`src/rtl/seven_seg_scan.sv`:
```
// rtl/seven_seg_scan.sv - four-digit multiplexed seven-segment driver with shadow capture
// Anti-ghosting blanking, leading-zero suppression and a dash glyph for invalid BCD.
module seven_seg_scan #(
  parameter int REFRESH_DIV  = 100000,
  parameter int BLANK_CYCLES = 1000
) (
  input  logic       clk_in,
  input  logic       sw,
  input  logic       load,
  input  logic [3:0] digit0,
  input  logic [3:0] digit1,
  input  logic [3:0] digit2,
  input  logic [3:0] digit3,
  input  logic [3:0] dp_mask,
  input  logic       lzb,
  output logic [6:0] seg,
  output logic       dp,
  output logic [3:0] an,
  output logic       slot_tick
);

  localparam int CW = (REFRESH_DIV > 1) ? $clog2(REFRESH_DIV) : 1;
  localparam logic [CW-1:0] LAST    = CW'(REFRESH_DIV - 1);
  localparam logic [CW-1:0] BLANK_V = CW'(BLANK_CYCLES);

  logic [CW-1:0]   cnt_q, cnt_d;
  logic [1:0]      idx_q, idx_d;
  logic [3:0][3:0] sd_q, sd_d;
  logic [3:0]      dpm_q, dpm_d;
  logic [3:0]      an_q, an_d;
  logic [6:0]      seg_q, seg_d;
  logic            dp_q, dp_d;
  logic            tick_q, tick_d;

  logic            slot_blank;
  logic [3:0]      lead_blank;
  logic            zero3, zero2, zero1;

  function automatic logic [6:0] glyph(input logic [3:0] v);
    case (v)
      4'd0:    glyph = 7'b1000000;
      4'd1:    glyph = 7'b1111001;
      4'd2:    glyph = 7'b0100100;
      4'd3:    glyph = 7'b0110000;
      4'd4:    glyph = 7'b0011001;
      4'd5:    glyph = 7'b0010010;
      4'd6:    glyph = 7'b0000010;
      4'd7:    glyph = 7'b1111000;
      4'd8:    glyph = 7'b0000000;
      4'd9:    glyph = 7'b0010000;
      default: glyph = 7'b0111111;
    endcase
  endfunction

  always_comb begin
    cnt_d = cnt_q;
    idx_d = idx_q;
    sd_d  = sd_q;
    dpm_d = dpm_q;

    if (cnt_q == LAST) begin
      cnt_d = '0;
      idx_d = idx_q + 2'd1;
    end else begin
      cnt_d = cnt_q + CW'(1);
    end

    if (load) begin
      sd_d  = {digit3, digit2, digit1, digit0};
      dpm_d = dp_mask;
    end

    // A digit is suppressed only when it and every digit to its left are exactly zero.
    zero3      = (sd_q[3] == 4'd0);
    zero2      = zero3 && (sd_q[2] == 4'd0);
    zero1      = zero2 && (sd_q[1] == 4'd0);
    lead_blank = {zero3, zero2, zero1, 1'b0} & {4{lzb}};

    slot_blank = (cnt_q < BLANK_V);
    an_d       = slot_blank ? 4'b1111 : ~(4'b0001 << idx_q);
    seg_d      = (slot_blank || lead_blank[idx_q]) ? 7'b1111111 : glyph(sd_q[idx_q]);
    dp_d       = slot_blank ? 1'b1 : ~dpm_q[idx_q];
    tick_d     = (cnt_q == LAST);
  end

  always_ff @(posedge clk_in) begin
    if (sw) begin
      cnt_q  <= '0;
      idx_q  <= 2'd0;
      sd_q   <= '0;
      dpm_q  <= 4'd0;
      an_q   <= 4'b1111;
      seg_q  <= 7'b1111111;
      dp_q   <= 1'b1;
      tick_q <= 1'b0;
    end else begin
      cnt_q  <= cnt_d;
      idx_q  <= idx_d;
      sd_q   <= sd_d;
      dpm_q  <= dpm_d;
      an_q   <= an_d;
      seg_q  <= seg_d;
      dp_q   <= dp_d;
      tick_q <= tick_d;
    end
  end

  assign an        = an_q;
  assign seg       = seg_q;
  assign dp        = dp_q;
  assign slot_tick = tick_q;

endmodule
```
`config.mk`:
```
export PLATFORM = asap7
export DESIGN_NAME = seven_seg_scan
export DESIGN_NICKNAME = d
export VERILOG_FILES = /design/src/rtl/seven_seg_scan.sv
export SDC_FILE = /design/constraint.sdc
export NUM_CORES = 1
export LEC_CHECK = 0
export BUFFER_PORTS_ARGS = -buffer_cell BUFx4_ASAP7_75t_R
export CORE_MARGIN = 0.5
export CORE_UTILIZATION = 58
export CORNER = TC
export DETAILED_ROUTE_END_ITERATION = 6
export PLACE_DENSITY = 0.81
export SETUP_SLACK_MARGIN = 40.0
export SLEW_MARGIN = 30
export SYNTH_ARGS = -nofsm -noshare
export SYNTH_HDL_FRONTEND = slang
export SYNTH_SLANG_ARGS = --single-unit
```
`constraint.sdc`:
```
# times in ps, capacitances in fF
create_clock -name clk_in -period 370 [get_ports clk_in]
set_input_delay 92.5 -clock clk_in [delete_from_list [all_inputs] [get_ports clk_in]]
set_output_delay 92.5 -clock clk_in [all_outputs]
set_load 1 [all_outputs]
```
======== Word level (Yosys, flattened, before mapping) ========
Memory sizes are Yosys's and may differ from the RTL's. A register that Yosys moved wholly into a read port is not among the register bits.
Cells that the tools add are included.
word-level totals
  output and inout bits ................... 13
  flip-flop bits (word level) ............. 45
  word-level logic and storage cells ...... 35
  input bits .............................. 24
  bits in read-only memories .............. 112
  memories ................................ 1
memory list
  name             words  bits a word  rd ports  clocked after memory_dff  write ports  line  RTL
  (no name shown)  16     7            1         1                         0            40    case (v)
operators by class
  shift operators ......................... 1
  reduce and logical (&&, ||, !) cells .... 9
  bitwise gates (word level) .............. 3
  add/subtract/negate cells ............... 2
  $lt $le $gt $ge ......................... 2
  multiplexer cells ....................... 6
  eq/ne operators ......................... 1
operators with widths
  operator                                                       count
  adder 17 x 1 -> 17 bit (second input constant)                 1
  == test 17 bit (second input constant)                         1
  less-than comparator 17 x 10 -> 1 bit (second input constant)  1
  logical NOT 4 bit                                              3
  binary-select mux 4 bit (select 2 bit)                         1
  OR reduction 2 bit                                             3
  bitwise AND 4 bit                                              1
  binary-select mux 1 bit (select 2 bit)                         2
  two-way mux 4 bit                                              1
  inverter 4 bit                                                 1
  left shift 1 x 2 -> 4 bit (first input constant)               1
  less-than comparator 2 x 3 -> 1 bit (second input constant)    1
  adder 2 x 1 -> 2 bit (second input constant)                   1
  logical AND 1 bit                                              2
  two-way mux 1 bit                                              2
  logical OR 1 bit                                               1
  inverter 1 bit                                                 1

======== Logic depth before layout (Yosys ltp) ========
  depth after elaboration ................. 8
  mapped depth ............................ 7
  depth with buffers taken out ............ 5

======== Worst setup path before layout ========
No wires, ideal clock.
  path kind ............................... reg2reg
  start point ............................. reg cnt_q[3]
  end point ............................... reg cnt_q[16]
  path slack .............................. 75.3 ps
  path buffers ............................ 1
  period minus slack after synthesis ...... 294.7 ps
  required time ........................... 355.5 ps
  cell stages (with the launch flop) ...... 7
  setup time .............................. 14.5 ps
  data arrival time ....................... 280.2 ps
  cells stage by stage .................... DFFHQNx1 OR5x1 BUFx3 OR4x1 OR4x1 XOR2x2 AND2x4
between the ends
  longest elaborated chain between the ends .. 2
  elaborated cells on any way between the ends .. 3
  classes of those cells .................. add/sub: 1; eq/ne: 1; reduce/logical: 1
RTL lines
  what                                                            line  RTL
  start: declaration                                              26    logic [CW-1:0] cnt_q, cnt_d;
  start signal: assignment                                        97    cnt_q <= cnt_d;
  branches (longest 2 deep; another with adder 17 x 1 -> 17 bit)  n/a
Parallel ways; which one is timed is not known.
A chain may end at the register's enable or synchronous reset.

======== Worst setup path after layout ========
Ends and elaborated chain as after synthesis.

==> impl_results.md <==
- Status: finished clean
- Boundary Pins: 37
- Crit path from: cnt_q[3]
- # diodes: 0
- Synth Warn #: 1
- TritonRoute pass-1 iters: 3
- Cts hold-fix bufs: 0
- Clock latency on the worst-skew pair: 57 ps
- P_leak: 0.03628 uW
- R2R depth: 5
- Maximum root-to-sink buffer count: 2
- Register area share after synthesis: 41.90%
- Root buffer cell: BUFx2
- Final RePlAce weighted congestion: 0.5544
- Synth Flop Type: DFFHQNx1
- First-pass GRT wire length: 835 um
- Req. time, crit path: 415 ps
- PwrDens: 6672 nW/um^2
- IO buf count: 36
- Syn_area_per_cell: 0.1360 sq um
- Final ANT Viol Nets: 0
- Layout Nets: 322
- Flop-to-flop setup slack: 51 ps
- Internal power: 206.2 uW
- Switching pwr: 68.56 uW
- Net Sw Frac: 24.95%
- Largest net degree at the start of global routing: 41
- Max Fclk: 3134 MHz
- CTS sink count: 52
- WP buf/inv: 0
- DR vias: 2315
- Synth area leaders: DFFHQNx1 42%, NAND2x1 9.4%, OA211x2 8.1%, AO211x2 5.2%, AND3x1 4.1%
- Worst-margin pin slew: 131.1 ps
- Worst setup SP type: register
- M2 Wirelength: 219 um
- WL M3: 232 um
- Most common cell type on the critical path: OR4x1
- Setup crit end kind: register
- Final hold vios: 0
- Reg-to-Reg End: cnt_q[16]
- Commonest non-fill, non-tap cell in the layout: DFFHQNx1
- Mapped Area: 36.19 sq um
- Area growth syn-to-layout: 13.82%
- CP max FO: 8
- Final std cells w/o fill: 355
- Worst Path Arrival: 364 ps
- Fin crit share: 86.24%
- FFs w/ async S/R, synth: 0%
- Commonest non-fill, non-tap cells in the layout: 52 x DFFHQNx1, 39 x NAND2x1, 36 x BUFx4, 25 x OA211x2, 22 x INVx1
- CP max stage cell: OR5x1
- Core Box Area: 61.31 sq um
- Net Count, Synth: 290
- Clock share of power: 23.2%
- Post-place instance area: 40.75 sq um
- Post-Place Cells: 349
- Unique masters post-synth: 30
- Crit path cell chain: OR5x1 -> OR4x1 -> OR4x1 -> XOR2x2 -> AND2x4
- # rows: 29
- Remaining DRCs: 0
- Max Slew Vio Count: 0
- Die height: 8.898 um
- Die Area: 79.17 sq um
- Max Used Layer: M5
- Slew headroom: 59.03%
- MaxCap Viol Count: 0
- Final Cell Area: 41.19 sq um
- Gate power share: 13.0%
- Post-synth top area cell: DFFHQNx1
- H-tree Lvls: 2
- CTS tree: done
- Clock Pin Slew Worst Setup and Hold Paths: 43 ps
- Hold Path Class: input pin to register
- Die width: 8.898 um
- Critical path's largest stage delay: 74 ps
- Initial core utilization: 59.03%
- Final HPWL DP: 374.2 um
- CTS resizes: 0
- M4 routed WL: 36 um
- CTS Buf Count: 5
- Max VDD drop: 2104 uV
- Layout cell share with drive strength beyond 1: 37.04%
- RSZ-0062 raised after global routing: no
- Worst r2r src: cnt_q[3]
- Setup TNS: 0 ps
- Min Clock Period, post-route: 319.1 ps
- Crit Path Category: register to register
- Cells after Synth: 266
- Vias in the first global route: 2045
- Flop pwr share: 63.8%
- Yosys reg bits: 52
- Detailed Route WL: 506 um
- Area share of the largest cell type after synthesis: 41.90%
- Routed WL per cell: 1.425 um
- Termination of the worst setup path: cnt_q[16]
- Post-CTS Setup Bufs: 0
- Gr usage total: 8.204%
- Clock skew: 5.992 ps
- Final setup violation count: 0
- Stages on the worst setup path: 5
- Remaining Overflow, GRT: 0
- Worst path top cell family by delay: simple AND/OR/NAND/NOR gates
- Drt initial violations: 54
- Vias per cell: 6.521
==> through the flow <==
stage | setup slack, ps | power [uW] | utilization (%) | hold slack [ps]
floorplan | 75.29 | 209.9 | - | 66.89
global placement | 61.13 | 218.3 | 66.47 | 68.95
detailed placement | 58.09 | 218.7 | 66.47 | 69.81
CTS | 52.54 | 275.6 | 67.18 | 47.77
global route | 46.68 | 281.1 | 67.18 | 45.02
finish | 50.90 | 274.8 | 67.18 | 48.78
==> final cells by class <==
cell class / instances / area, sq um
timing repair buffer: 39 / 3.937
tap: 58 / 1.691
sequential: 52 / 15.16
inverter: 24 / 1.079
fill: 315 / 20.12
clock buffer: 5 / 0.3645
multi-input combinational: 176 / 18.88
clock inverter: 1 / 0.07290
==> cells by family after synthesis <==
kind of cell / Yosys count / share of synthesized area [%]
AOI/OAI and AO/OA: 65 / 23.73
buffers and inverters: 38 / 5.923
and+or+nand+nor: 108 / 27.12
DFF: 52 / 41.90
xor gates and xnor gates: 3 / 1.330
==> synthesized netlist by cell type, types with 2 or more instances <==
cell type and instances:
OR3x1 12, OA21x2 2, AO21x1 15, OR2x2 8
NAND2x1 39, AO211x2 8, XOR2x2 2, BUFx3 3
OAI21x1 3, AND2x2 14, AO22x1 3, BUFx2 11
NOR2x1 3, DFFHQNx1 52, INVx1 22, AND4x1 3
AOI211x1 6, INVx2 2, OR4x1 7, AND3x1 17
OA211x2 25
==> power groups by stage <==
stage / Clock (uW) / Sequential [uW] / Combinational (uW)
3_3_place_gp: 0 / 183 / 35.5
6_report: 63.6 / 175 / 35.7
2_1_floorplan: 0 / 182 / 27.6
4_1_cts: 64.3 / 175 / 35.7
3_5_place_dp: 0 / 183 / 35.7
5_1_grt: 67.8 / 176 / 37.5
==> sequential cells by signal, summed over array words and instances (netlist names) <==
| name | flops |
|---|---|
| cnt_q | 17 |
| sd_q | 16 |
| seg | 7 |
| an | 4 |
| dpm_q | 4 |
| idx_q | 2 |
| dp | 1 |
| slot_tick | 1 |
==> worst min-delay path by stage <==
stage                          from   endpoint  slack, ps  depth (start not counted)
after floorplan            cnt_q[8]   cnt_q[8]         67                          2
after global placement     cnt_q[2]   cnt_q[2]         69                          2
after detailed placement  cnt_q[12]  cnt_q[12]         70                          2
after CTS                        sw   idx_q[1]         48                          2
after global routing             sw   idx_q[1]         45                          2
final                            sw   idx_q[1]         49                          2
==> per-layer routing <==
metal / vias to the layer above / track usage (%)
M2: 1193 / 19.69
M5: 0 / 2.764
M6: 0 / 0
M1: 989 / -
M4: 22 / 2.068
M7: - / 0
M3: 111 / 15.61
Note: power is estimated with default switching activity, not from simulation.
